--- src/rtl/alu_pkg.sv ---
// Shared ALU opcodes, widths and scheduler state encoding.
package alu_pkg;

  localparam int unsigned DATA_W = 8;
  localparam int unsigned INST_W = 4;

  localparam logic [INST_W-1:0] ALU_NOP    = 4'd0;
  localparam logic [INST_W-1:0] ALU_ADD    = 4'd1;
  localparam logic [INST_W-1:0] ALU_SUB    = 4'd2;
  localparam logic [INST_W-1:0] ALU_AND    = 4'd3;
  localparam logic [INST_W-1:0] ALU_OR     = 4'd4;
  localparam logic [INST_W-1:0] ALU_XOR    = 4'd5;
  localparam logic [INST_W-1:0] ALU_NOT    = 4'd6;
  localparam logic [INST_W-1:0] ALU_SHL    = 4'd7;
  localparam logic [INST_W-1:0] ALU_SHR    = 4'd8;
  localparam logic [INST_W-1:0] ALU_EQ     = 4'd9;
  localparam logic [INST_W-1:0] ALU_OP_MAX = 4'd9;

  typedef enum logic [1:0] {
    StIdle,
    StExec,
    StSample,
    StResp
  } sched_state_e;

  function automatic logic op_illegal(input logic [INST_W-1:0] inst);
    return (inst == ALU_NOP) || (inst > ALU_OP_MAX);
  endfunction

endpackage

--- src/rtl/rr_arbiter.sv ---
// Combinational round-robin arbiter: first request at or after ptr_i, wrapping.
module rr_arbiter #(
  parameter int unsigned NUM_REQ = 2,
  parameter int unsigned ID_W    = 1
) (
  input  logic [NUM_REQ-1:0] req_i,
  input  logic [ID_W-1:0]    ptr_i,
  output logic [NUM_REQ-1:0] gnt_o,
  output logic [ID_W-1:0]    idx_o
);

  logic [NUM_REQ-1:0] rot;
  logic [ID_W:0]      sum;
  logic               found;
  int                 off;

  always_comb begin
    // Rotate so bit 0 is the pointer position, then take the lowest set bit.
    rot   = NUM_REQ'({req_i, req_i} >> ptr_i);
    found = 1'b0;
    off   = 0;
    for (int k = NUM_REQ - 1; k >= 0; k--) begin
      if (rot[k]) begin
        found = 1'b1;
        off   = k;
      end
    end
    sum = {1'b0, ptr_i} + (ID_W + 1)'(off);
    if (sum >= (ID_W + 1)'(NUM_REQ)) begin
      sum = sum - (ID_W + 1)'(NUM_REQ);
    end
    idx_o = sum[ID_W-1:0];
    gnt_o = '0;
    for (int unsigned i = 0; i < NUM_REQ; i++) begin
      gnt_o[i] = found && (idx_o == ID_W'(i));
    end
  end

endmodule

--- src/rtl/alu_sched.sv ---
// Round-robin scheduler sharing one registered 8-bit ALU among NUM_REQ requesters.
// Define ALU_OPCHECK_EN to answer illegal opcodes with resp_err instead of issuing them.
module alu_sched
  import alu_pkg::*;
#(
  parameter int unsigned NUM_REQ = 2,
  parameter int unsigned ID_W    = 1
) (
  input  logic                      clk,
  input  logic                      rst,
  input  logic [NUM_REQ-1:0]        req_valid,
  output logic [NUM_REQ-1:0]        req_ready,
  input  logic [INST_W*NUM_REQ-1:0] req_inst,
  input  logic [DATA_W*NUM_REQ-1:0] req_op1,
  input  logic [DATA_W*NUM_REQ-1:0] req_op2,
  output logic [NUM_REQ-1:0]        resp_valid,
  output logic [ID_W-1:0]           resp_id,
  output logic [DATA_W-1:0]         resp_data,
  output logic                      resp_err,
  output logic [INST_W-1:0]         alu_inst,
  output logic [DATA_W-1:0]         alu_operand_1,
  output logic [DATA_W-1:0]         alu_operand_2,
  input  logic [DATA_W-1:0]         alu_sol,
  output logic                      busy
);

  sched_state_e      state_q, state_d;
  logic [ID_W-1:0]   ptr_q, ptr_d, id_q, id_d;
  logic [INST_W-1:0] inst_q, inst_d;
  logic [DATA_W-1:0] op1_q, op1_d, op2_q, op2_d, data_q, data_d;
  logic              err_q, err_d;

  logic [NUM_REQ-1:0] gnt;
  logic [ID_W-1:0]    gnt_idx;
  logic [INST_W-1:0]  sel_inst;
  logic [DATA_W-1:0]  sel_op1, sel_op2;

  rr_arbiter #(
    .NUM_REQ(NUM_REQ),
    .ID_W   (ID_W)
  ) u_arb (
    .req_i(req_valid),
    .ptr_i(ptr_q),
    .gnt_o(gnt),
    .idx_o(gnt_idx)
  );

  // One-hot payload mux driven by the grant.
  always_comb begin
    sel_inst = '0;
    sel_op1  = '0;
    sel_op2  = '0;
    for (int unsigned i = 0; i < NUM_REQ; i++) begin
      if (gnt[i]) begin
        sel_inst = req_inst[i*INST_W +: INST_W];
        sel_op1  = req_op1[i*DATA_W +: DATA_W];
        sel_op2  = req_op2[i*DATA_W +: DATA_W];
      end
    end
  end

  always_comb begin
    state_d = state_q;
    ptr_d   = ptr_q;
    id_d    = id_q;
    inst_d  = inst_q;
    op1_d   = op1_q;
    op2_d   = op2_q;
    data_d  = data_q;
    err_d   = err_q;
    unique case (state_q)
      StIdle: begin
        if (|req_valid) begin
          ptr_d = (gnt_idx == ID_W'(NUM_REQ - 1)) ? '0 : gnt_idx + 1'b1;
          id_d  = gnt_idx;
`ifdef ALU_OPCHECK_EN
          if (op_illegal(sel_inst)) begin
            data_d  = '0;
            err_d   = 1'b1;
            state_d = StResp;
          end else begin
            inst_d  = sel_inst;
            op1_d   = sel_op1;
            op2_d   = sel_op2;
            state_d = StExec;
          end
`else
          inst_d  = sel_inst;
          op1_d   = sel_op1;
          op2_d   = sel_op2;
          state_d = StExec;
`endif
        end
      end
      StExec:   state_d = StSample;
      StSample: begin
        data_d  = alu_sol;
        err_d   = 1'b0;
        state_d = StResp;
      end
      StResp: begin
        inst_d  = ALU_NOP;
        state_d = StIdle;
      end
      default:  state_d = StIdle;
    endcase
  end

  always_ff @(posedge clk or posedge rst) begin
    if (rst) begin
      state_q <= StIdle;
      ptr_q   <= '0;
      id_q    <= '0;
      inst_q  <= ALU_NOP;
      op1_q   <= '0;
      op2_q   <= '0;
      data_q  <= '0;
      err_q   <= 1'b0;
    end else begin
      state_q <= state_d;
      ptr_q   <= ptr_d;
      id_q    <= id_d;
      inst_q  <= inst_d;
      op1_q   <= op1_d;
      op2_q   <= op2_d;
      data_q  <= data_d;
      err_q   <= err_d;
    end
  end

  always_comb begin
    req_ready  = '0;
    resp_valid = '0;
    resp_id    = '0;
    if (state_q == StIdle) begin
      req_ready = gnt;
    end
    if (state_q == StResp) begin
      resp_id = id_q;
      for (int unsigned i = 0; i < NUM_REQ; i++) begin
        resp_valid[i] = (id_q == ID_W'(i));
      end
    end
  end

  assign resp_data     = data_q;
  assign resp_err      = err_q;
  assign alu_inst      = inst_q;
  assign alu_operand_1 = op1_q;
  assign alu_operand_2 = op2_q;
  assign busy          = (state_q != StIdle);

endmodule

--- config.mk ---
export PLATFORM = ihp-sg13g2
export DESIGN_NAME = alu_sched
export DESIGN_NICKNAME = d
export VERILOG_FILES = /design/src/rtl/alu_pkg.sv /design/src/rtl/rr_arbiter.sv /design/src/rtl/alu_sched.sv
export SDC_FILE = /design/constraint.sdc
export NUM_CORES = 1
export LEC_CHECK = 0
export ABC_AREA = 0
export BUFFER_PORTS_ARGS = -buffer_cell sg13g2_buf_2
export CORE_MARGIN = 20
export CORE_UTILIZATION = 48
export DETAILED_ROUTE_END_ITERATION = 10
export PLACE_DENSITY = 0.82
export SYNTH_ARGS = -nofsm -noshare
export SYNTH_HDL_FRONTEND = slang
export SYNTH_SLANG_ARGS = --single-unit
--- constraint.sdc ---
create_clock -name clk -period 1.1 [get_ports clk]
set_input_delay 0.22 -clock clk [delete_from_list [all_inputs] [get_ports clk]]
set_output_delay 0.22 -clock clk [all_outputs]
set_load 0.01 [all_outputs]
Yosys cells after proc, flatten, opt, wreduce, memory -nomap -nowiden
Index checks and enable logic that the tools add are counted.
Cells by class
  add/sub/neg operators: 3
  $lt $le $gt $ge: 1
  eq/ne operators: 4
  shift-type cells: 1
  muxes and demuxes: 19
  bitwise gates (word level): 2
  reductions and logical operators: 8
Operators by type and width (count)
  $mux 8: 4
  $mux 4: 3
  $pmux 2 s4: 1
  $pmux 4 s2: 1
  $mux 1: 7
  $mux 2: 3
  $eq 2x2->1 const B: 2
  $reduce_and 2->1: 2
  $reduce_bool 2->1: 2
  $shr 4x1->2: 1
  $add 1x1->2: 1
  $eq 2x1->1 const B: 1
  $ge 2x2->1 const B: 1
  $logic_and 1x1->1: 2
  $logic_not 2->1: 1
  $ne 2x2->1 const B: 1
  $not 1->1: 2
  $reduce_or 2->1: 1
  $add 1x1->1 const B: 1
  $sub 1x1->1 const B: 1
Storage, ports and cells
  register bits after elaboration: 32
  output and inout bits: 35
  word-level logic and storage cells: 45

Logic depth before layout (Yosys ltp)
Gate-level depths: netlist of the first run.
  word-level depth: 12
  depth in mapped cells: 5

Modules after synthesis
From an unflattened synthesis of the first run, not the netlist that was laid out.
Second synthesis, totals
  cell total of the unflattened synthesis: 157
  area total of the unflattened synthesis: 2883.1 um^2
By module, submodules not included
  alu_sched: instances 1, cells each 151, area each 2828.6 um^2, sequential area each 1567.6 um^2
  rr_arbiter: instances 1, cells each 6, area each 54.4 um^2, sequential area each 0.0 um^2

Least setup slack after synthesis of the first run
No wires, ideal clock.
  kind: reg2out
  from: reg state_q[0]
  to: out req_ready[0]
  arrival time: 0.636 ns
  data required time: 0.880 ns
  path slack: 0.244 ns
  stages on the path, launching flop included: 4
  path through: dfrbpq_1 nor2_2 buf_2 and3_1
On the way
  cells in the longest elaborated chain, start to end: 2
RTL lines
  start, declared: RTL line alu_sched.sv:27  | sched_state_e state_q, state_d;
  start signal, assigned: RTL line alu_sched.sv:111  | state_q <= StIdle;
  start signal, assigned: RTL line alu_sched.sv:120  | state_q <= state_d;
  $logic_not 2->1: RTL line alu_sched.sv:135  | if (state_q == StIdle) begin
  $mux 2: RTL line alu_sched.sv:135
  end, declared: RTL line alu_sched.sv:12  | output logic [NUM_REQ-1:0] req_ready,
Every way passes these cells.

Worst setup path after layout of the first run
  from: reg state_q[1]
  to: out req_ready[1]
The elaborated chain is that of the path after synthesis.

==> flow_summary_export.csv, run 1 <==
group,metric,value,unit
worst_setup_path,path_class,"reg -> out",
yosys,synth_top_area_cell,"dfrbpq_1",
layout,final_common_cell,"buf_2",
floorplan,initial_core_util,50.7,%
placed_design,gp_congestion,0.535,
yosys,synth_nets,232,
global_route,grt_max_degree,9,
worst_setup_path,rrSetupSlack,0.07,ns
worst_setup_path,cp_max_fo,6,
layout,antennaDiodeCount,0,
yosys,synth_seq_cells,32,
worst_setup_path,worstRegToRegCells,5,
worst_setup_path,start_kind,"register",
yosys,syn_area,3040,um2
worst_setup_path,arrival,0.81,ns
worst_setup_path,crit-reg2reg-capture,"alu_operand_2[2]$_DFFE_PP0P_",
timing,fmax,0.970,GHz
route,vias,1658,
floorplan,rows,20,
yosys,syn_avg_cell_area,16.9,um2
timing,skew,0.00387,ns
global_route,grt_pass1_vias,1712,
layout,fin_util,67.8,%
timing,min_period,1.03,ns
timing,slew_headroom,91.7,%
yosys,yosys_warnings,1,
layout,layout-drive-gt1-share,35.6,%
timing,slew_violations,0,
timing,period_share,93.7,%
worst_hold_path,worstHoldEndpoint,"resp_data[4]$_DFFE_PP0P_",
yosys,muxShareOfSynthArea,4.78,%
global_route,grt_pass1_wl,11600,um
clocking,cts_tree,"done",
layout,areaGrowthSynthToFinish,33.8,%
route,vias_per_cell,5.68,
route,wl,7750,um
clocking,ctsHoldBuffers,0,
timing,worst_slew_pin_slew,0.207,ns
timing,fin_hold_ws,0.187,ns
yosys,yosysSeqAreaShare,51.7,%
route,drt_iter0_drc,94,
floorplan,io-pin-count,87,
floorplan,taps,0,
timing,hold_viol_final,0,
clocking,cts_buffers,9,
placed_design,hpwlAfterDp,6290,um
route,postRouteAntennaNets,0,
job,max-cap-violations,0,
clocking,cts_htree_levels,3,
yosys,synth_xor_area_share,0.478,%
power,pwr_density_cell,1190,nW/um2
layout,fin_nets,346,
power,power.total,4.82,mW
global_route,grt_util_all_layers,7.63,%
yosys,synth_compound_area_share,20.4,%
clocking,clk_pin_slew,0.04,ns
worst_setup_path,worstReg2RegStart,"state_q[1]$_DFFE_PP0P_",
yosys,yosysUniqueCellTypes,19,
worst_hold_path,whs_path_depth,2,
yosys,synth-simple-area-share,16.2,%
floorplan,die_h,120,um
yosys,ys_top_cells_by_area,"dfrbpq_1 52%, and2_1 12%, a21oi_1 11%",
power,p_leak,147,nW
worst_hold_path,holdCritPathClass,"in -> reg",
route,wire_per_inst,26.5,um
clocking,cts.sinks,32,
global_route,antenna_found_initial,0,
layout,final_cell_mix,"89 x buf_2, 41 x and2_1, 38 x a21oi_1, 31 x dfrbpq_1, 31 x buf_1",
worst_hold_path,min_from,"alu_sol[4]",
clocking,cts-root-buf,"buf_4",
timing,drv_fanout,0,
yosys,synth_comb_area_leader,"compound AO/OA/AOI/OAI gates",
outcome,status,"completed",
yosys,yosysTopAreaCellShare,51.7,%
floorplan,core_area,5990,um2
clocking,clk_latency,0.22,ns
global_route,grt-ovfl-total,0,
floorplan,die_area,14300,um2
worst_setup_path,worstSetupEndpointType,"output port",
timing,finalSetupViolations,0,
worst_setup_path,required,0.88,ns
yosys,syn_inst,180,
placed_design,port_buffers,85,
clocking,cts_buffer_depth,2,
power,ir_worst_vdd,10400,uV
route,drtPass1Iterations,4,
route,drc,0,
floorplan,die_x,120,um
kinds of logic (layout without fill, tap and decap cells):
logic type,after synthesis,in the layout
simple gates,54,54
compound gates,63,63
xor+xnor,1,1
mux,8,8
buf+inv,21,133
other cells,1,1
flops,32,32
synthesized netlist by cell type (all sizes together):
cell / number
nand2b: 1
and2: 41
a22oi: 24
inv: 3
a21o: 1
nand2: 3
nor2b: 1
or2: 1
a21oi: 38
xor2: 1
mux2: 8
dfrbpq: 32
nor2: 4
and3: 3
tielo: 1
buf: 18
flip-flops by register name, summed over array words and instances, names as in the netlist:
| name | cells |
|---|---|
| alu_inst | 4 |
| alu_operand_2 | 8 |
| resp_data | 8 |
| ptr_q | 1 |
| alu_operand_1 | 8 |
| id_q | 1 |
| state_q | 2 |
timing repair:
item / in CTS / in global routing
cloned: 0 / 0
pin swaps: 1 / 2
endpoints found under the setup margin: 3 / 11
gates resized for setup: 2 / 3
setup buffers: 1 / 4
final cells by class:
cell class,count,area [um2]
inverters,3,16.3
fillers,303,1930
multi-input cells,126,1280
repair buffers,121,1060
flip-flops and latches,32,1570
clock buffers,9,131
tie cells,1,7.26
per-stage QoR:
step	std cells	setup slack, ns	cell area (um2)	setup TNS, ns
2_1_floorplan	180	0.118	3040	0
3_3_place_gp	279	0.0966	3890	0
3_5_place_dp	279	0.0688	3890	0
4_1_cts	288	0.00316	4020	0
5_1_grt	292	-0.0297	4060	-0.112
6_report	292	0.0691	4060	0
power by group:
part / switching [mW] / total [mW] / internal (mW)
clock network: 0.265 / 0.564 / 0.298
registers: 0.215 / 2.61 / 2.39
logic: 0.851 / 1.65 / 0.801
total: 1.33 / 4.82 / 3.49
worst max-delay path, cell delays in order, from the launching register on:
cell and delay, ns:
dfrbpq_2 0.20, nor2_2 0.12, and3_1 0.17, buf_2 0.10
worst max-delay path by stage:
stage | start | to | slack, ns | cells after the start
2_1_floorplan | rst | alu_inst[0]$_DFFE_PP0P_ | 0.12 | 1
3_3_place_gp | req_valid[1] | alu_operand_2[2]$_DFFE_PP0P_ | 0.1 | 5
3_5_place_dp | req_valid[1] | alu_operand_2[2]$_DFFE_PP0P_ | 0.07 | 5
4_1_cts | state_q[1]$_DFFE_PP0P_ | req_ready[1] | 0.003 | 3
5_1_grt | state_q[1]$_DFFE_PP0P_ | req_ready[1] | -0.03 | 3
6_report | state_q[1]$_DFFE_PP0P_ | req_ready[1] | 0.07 | 3
layer usage:
layer | vias up | GRT usage (%) | wire (um)
Metal5 | - | 0 | 0
Metal4 | 0 | 0 | 169
Metal3 | 37 | 10.6 | 2930
Metal2 | 744 | 21.4 | 4650
Metal1 | 877 | - | -
Note: power is estimated with default switching activity, not from simulation.
==> run 2, diff against run 1 <==
CORE_MARGIN = default   (was 20)
==> run 2 against run 1 <==
Effect of this change:
- clock skew rose by 0.0015 ns
- core utilization fell by 0.64 points
- cell count fell by 1.0%
- global-route usage rose by 0.092 points
- largest power group unchanged
==> flow_summary_export.csv, run 2 (synthesis gave the netlist of run 1 again) <==
group,metric,value,unit
timing,drv_fanout,0,
clocking,cts_htree_levels,3,
layout,fin_util,67.2,%
worst_setup_path,crit-reg2reg-capture,"alu_operand_2[5]$_DFFE_PP0P_",
placed_design,hpwlAfterDp,6000,um
timing,fin_hold_ws,0.199,ns
power,power.internal,3.48,mW
global_route,grt_pass1_vias,1714,
power,seq_power_share,54.8,%
route,drtPass1Iterations,4,
worst_setup_path,start_kind,"register",
timing,period_share,93.7,%
placed_design,dp.cells,278,
worst_setup_path,worstRegToRegCells,5,
worst_setup_path,path_class,"reg -> out",
worst_setup_path,cp_max_fo,6,
clocking,cts_tree,"done",
floorplan,io-pin-count,87,
worst_setup_path,required,0.88,ns
power,p_leak,148,nW
clocking,ctsHoldBuffers,0,
worst_setup_path,cpMaxStageDelayCell,"dfrbpq_2",
floorplan,die_x,115,um
outcome,status,"completed",
placed_design,gp_congestion,0.530,
global_route,grt_pass1_wl,10800,um
timing,fmax,0.970,GHz
worst_setup_path,cpPeakStageDelay,0.22,ns
power,power.total,4.77,mW
floorplan,initial_core_util,50.7,%
worst_setup_path,worstReg2RegStart,"state_q[1]$_DFFE_PP0P_",
power,pwr_density_cell,1190,nW/um2
floorplan,core_area,5990,um2
clocking,clk_latency,0.21,ns
route,drc,0,
timing,slew_headroom,90.7,%
worst_setup_path,rrSetupSlack,0.12,ns
timing,fin_setup_tns,0,ns
worst_hold_path,whs_path_depth,2,
floorplan,die_area,13100,um2
worst_hold_path,min_from,"alu_sol[2]",
layout,final_cell_mix,"90 x buf_2, 41 x and2_1, 38 x a21oi_1, 31 x dfrbpq_1, 27 x buf_1",
layout,final_common_cell,"buf_2",
timing,hold_viol_final,0,
power,power_frac_clock,11.2,%
clocking,cts_buffer_depth,2,
floorplan,taps,0,
route,vias,1615,
layout,antennaDiodeCount,0,
floorplan,rows,20,
layout,layout.filler_cells,310,
layout,final_area,4020,um2
worst_hold_path,worstHoldEndpoint,"resp_data[2]$_DFFE_PP0P_",
placed_design,placed_area,3870,um2
route,postRouteAntennaNets,0,
layout,layout-drive-gt1-share,35.6,%
timing,slew_violations,0,
global_route,grt_util_all_layers,7.72,%
power,p_comb_share,33.9,%
route,wire_per_inst,24.9,um
floorplan,die_h,115,um
timing,fin_ws,0.0692,ns
clocking,cts.sinks,32,
route,wl,7200,um
timing,worst_slew_pin_slew,0.233,ns
placed_design,place_worst_setup_slack,0.153,ns
timing,finalSetupViolations,0,
worst_setup_path,cp_cell_sequence,"nor2_2 > and3_1 > buf_2",
global_route,grt_max_degree,9,
clocking,clk_pin_slew,0.03,ns
layout,fin_nets,343,
worst_setup_path,worstSetupEndpointType,"output port",
power,power_switching,1.30,mW
layout,stdcell_count,289,
route,drt_iter0_drc,84,
worst_hold_path,holdCritPathClass,"in -> reg",
power,ir_worst_vdd,12900,uV
global_route,grt-ovfl-total,0,
placed_design,port_buffers,85,
route,vias_per_cell,5.59,
worst_setup_path,arrival,0.81,ns
timing,min_period,1.03,ns
clocking,cts-root-buf,"buf_4",
layout,areaGrowthSynthToFinish,32.6,%
job,max-cap-violations,0,
clocking,cts_buffers,9,
power,p_sw_share,27.2,%
timing,skew,0.00540,ns
global_route,antenna_found_initial,0,
==> run 2: final cells by class <==
type	count	area, um2	share of cell area [%]
clock buffer	9	131	3.25
inverter	3	16.3	0.406
multi-input combinational	126	1270	31.7
sequential	32	1570	39.0
tie	1	7.26	0.180
timing repair buffer	118	1030	25.5
==> run 2: layer usage <==
| layer | wire, um | track usage (%) | vias up | share of wire (%) |
|---|---|---|---|---|
| Metal5 | 0 | 0 | - | 0 |
| Metal4 | 133 | 0.0368 | 0 | 1.8 |
| Metal3 | 2790 | 11.3 | 36 | 39 |
| Metal2 | 4270 | 20.7 | 711 | 59 |
| Metal1 | - | - | 868 | - |
==> run 2: repair_timing <==
action | 4_1_cts | 5_1_grt
setup buffers | 0 | 2
setup endpoints to repair | 1 | 4
resized for setup | 1 | 2
pin swaps | 0 | 1
==> run 2: power by group through the flow <==
stage | sequential (mW) | clock (mW) | combinational (mW)
after floorplan | 2.68 | 0 | 0.818
after global placement | 2.62 | 0 | 1.56
after detailed placement | 2.63 | 0 | 1.59
after CTS | 2.62 | 0.544 | 1.61
after global routing | 2.67 | 0.595 | 1.78
final | 2.62 | 0.536 | 1.62
==> run 2: how the worst max path moves through the flow <==
stage,end,from,cells after the start,slack [ns]
final,req_ready[1],state_q[1]$_DFFE_PP0P_,3,0.07
after global routing,req_ready[1],state_q[1]$_DFFE_PP0P_,3,-0.0007
after CTS,req_ready[1],state_q[1]$_DFFE_PP0P_,3,0.02
after detailed placement,req_ready[1],req_valid[1],4,0.15
after global placement,alu_inst[1]$_DFFE_PP0P_,req_valid[1],5,0.17
after floorplan,alu_inst[0]$_DFFE_PP0P_,rst,1,0.12
==> run 2: critical path: cells and delay by family (launching register included) <==
kind                   cells  cell delay (ns)
buffers and inverters      1             0.10
flip-flops                 1             0.22
AND/OR/NAND/NOR            2             0.28
==> run 3, diff against run 2 <==
PLACE_DENSITY = 0.78   (was 0.82)
==> run 3 against run 2 <==
Effect of this change:
- power up 0.46%
- clock power grew 4%
- critical endpoint unchanged
- non-clock buffer count up 1
==> flow_summary_export.csv, run 3 (synthesis gave the netlist of run 1 again) <==
group,metric,value,unit
outcome,status,"completed",
global_route,grt_pass1_wl,11000,um
timing,period_share,94.9,%
clocking,cts_buffers,9,
placed_design,gp_congestion,0.513,
power,power_switching,1.30,mW
layout,regArea,1570,um2
worst_setup_path,path_class,"reg -> out",
timing,worst_slew_pin_slew,0.209,ns
worst_setup_path,start_kind,"register",
placed_design,placed_area,3880,um2
route,vias_per_cell,5.66,
global_route,grt-ovfl-total,0,
power,power.total,4.80,mW
placed_design,hpwlAfterDp,5940,um
floorplan,io-pin-count,87,
clocking,cts_htree_levels,3,
layout,layout-drive-gt1-share,36.2,%
placed_design,port_buffers,85,
power,p_sw_share,27.1,%
route,vias,1642,
route,wl_metal2,4080,um
route,wl_metal3,3030,um
floorplan,core_area,5990,um2
clocking,clk_pin_slew,0.04,ns
worst_hold_path,whs_path_depth,2,
layout,antennaDiodeCount,0,
route,wire_per_inst,25.1,um
clocking,cts-root-buf,"buf_4",
layout,fin_nets,344,
timing,skew,0.00501,ns
worst_hold_path,holdCritPathClass,"in -> reg",
worst_hold_path,min_from,"alu_sol[2]",
layout,final_common_cell,"buf_2",
power,seq_power_share,54.2,%
power,pwr_density_cell,1180,nW/um2
worst_setup_path,cp_cell_sequence,"nor2_2 > and3_2 > buf_2",
worst_setup_path,cp_max_fo,6,
layout,final_cell_mix,"89 x buf_2, 41 x and2_1, 38 x a21oi_1, 30 x dfrbpq_1, 28 x buf_1",
placed_design,place_worst_setup_slack,0.114,ns
global_route,grt_pass1_vias,1696,
layout,final_area,4050,um2
power,p_leak,147,nW
clocking,clk_latency,0.22,ns
timing,finalSetupViolations,0,
worst_hold_path,worstHoldEndpoint,"resp_data[2]$_DFFE_PP0P_",
global_route,grt_util_all_layers,7.75,%
timing,min_period,1.04,ns
layout,stdcell_count,290,
route,drtPass1Iterations,4,
layout,areaGrowthSynthToFinish,33.4,%
route,drc,0,
timing,drv_fanout,0,
route,wl_metal4,170,um
power,power_frac_clock,11.6,%
floorplan,initial_core_util,50.7,%
worst_setup_path,cpPeakStageDelay,0.22,ns
route,wl,7280,um
layout,multi_input_area,1280,um2
layout,fin_util,67.6,%
power,ir_worst_vdd,8690,uV
timing,fmax,0.958,GHz
global_route,antenna_found_initial,0,
route,postRouteAntennaNets,0,
worst_setup_path,rrSetupSlack,0.11,ns
timing,fin_ws,0.0559,ns
worst_setup_path,arrival,0.82,ns
floorplan,die_area,13100,um2
timing,slew_violations,0,
worst_setup_path,worstReg2RegStart,"state_q[0]$_DFFE_PP0P_",
floorplan,taps,0,
timing,slew_headroom,91.7,%
job,max-cap-violations,0,
worst_setup_path,worstSetupEndpointType,"output port",
power,power.internal,3.50,mW
timing,hold_viol_final,0,
worst_setup_path,crit-reg2reg-capture,"alu_operand_1[7]$_DFFE_PP0P_",
floorplan,die_x,115,um
power,p_comb_share,34.2,%
global_route,grt_max_degree,9,
floorplan,rows,20,
route,highest_layer,"Metal4",
clocking,cts_tree,"done",
worst_setup_path,required,0.88,ns
route,drt_iter0_drc,87,
worst_setup_path,worstRegToRegCells,5,
clocking,cts.sinks,32,
floorplan,die_h,115,um
worst_setup_path,cpMaxStageDelayCell,"dfrbpq_2",
clocking,cts_buffer_depth,2,
layout,layout.filler_cells,305,
placed_design,dp.cells,277,
==> run 3: what timing repair did <==
item	CTS	global route
setup buffers	2	2
pin swaps	1	2
setup endpoints to repair	1	2
resized for setup	0	4
hold buffers	0	0
==> run 3: worst max path at each step <==
stage / startpoint / end / slack [ns]
2_1_floorplan: rst / alu_inst[0]$_DFFE_PP0P_ / 0.12
3_3_place_gp: req_valid[1] / alu_operand_2[7]$_DFFE_PP0P_ / 0.13
3_5_place_dp: req_valid[1] / alu_operand_1[7]$_DFFE_PP0P_ / 0.11
4_1_cts: state_q[1]$_DFFE_PP0P_ / req_ready[1] / 0.009
5_1_grt: state_q[0]$_DFFE_PP0P_ / req_ready[1] / -0.006
6_report: state_q[0]$_DFFE_PP0P_ / req_ready[1] / 0.06
==> run 3: per-layer routing <==
metal,vias up,GRT usage [%]
Metal1,874,-
Metal2,741,20.6
Metal3,27,11.5
Metal4,0,0
Metal5,-,0
==> run 3: stage by stage <==
step	TNS (ns)	hold slack, ns
6_report	0	0.200
5_1_grt	-0.00637	0.183
4_1_cts	0	0.195
2_1_floorplan	0	0.269
3_3_place_gp	0	0.273
3_5_place_dp	0	0.274
==> run 3: final cells by class <==
type                            count  area share (%)
Sequential cell                    32            38.8
Multi-Input combinational cell    126            31.5
Timing Repair Buffer              119            25.9
Clock buffer                        9            3.23
Inverter                            3           0.403
Tie cell                            1           0.179
==> run 3: power groups by stage <==
stage                     registers [mW]  logic [mW]  clock network [mW]
after detailed placement            2.60        1.62                   0
after floorplan                     2.68       0.818                   0
after global placement              2.59        1.59                   0
after global routing                2.64        1.82               0.611
after CTS                           2.59        1.64               0.566
final                               2.60        1.64               0.556
==> run 3: critical path, delay by kind of cell (launching register included) <==
kind	cells	cell delay, ns
buffers and inverters	1	0.09
DFF	1	0.22
and+or+nand+nor	2	0.29
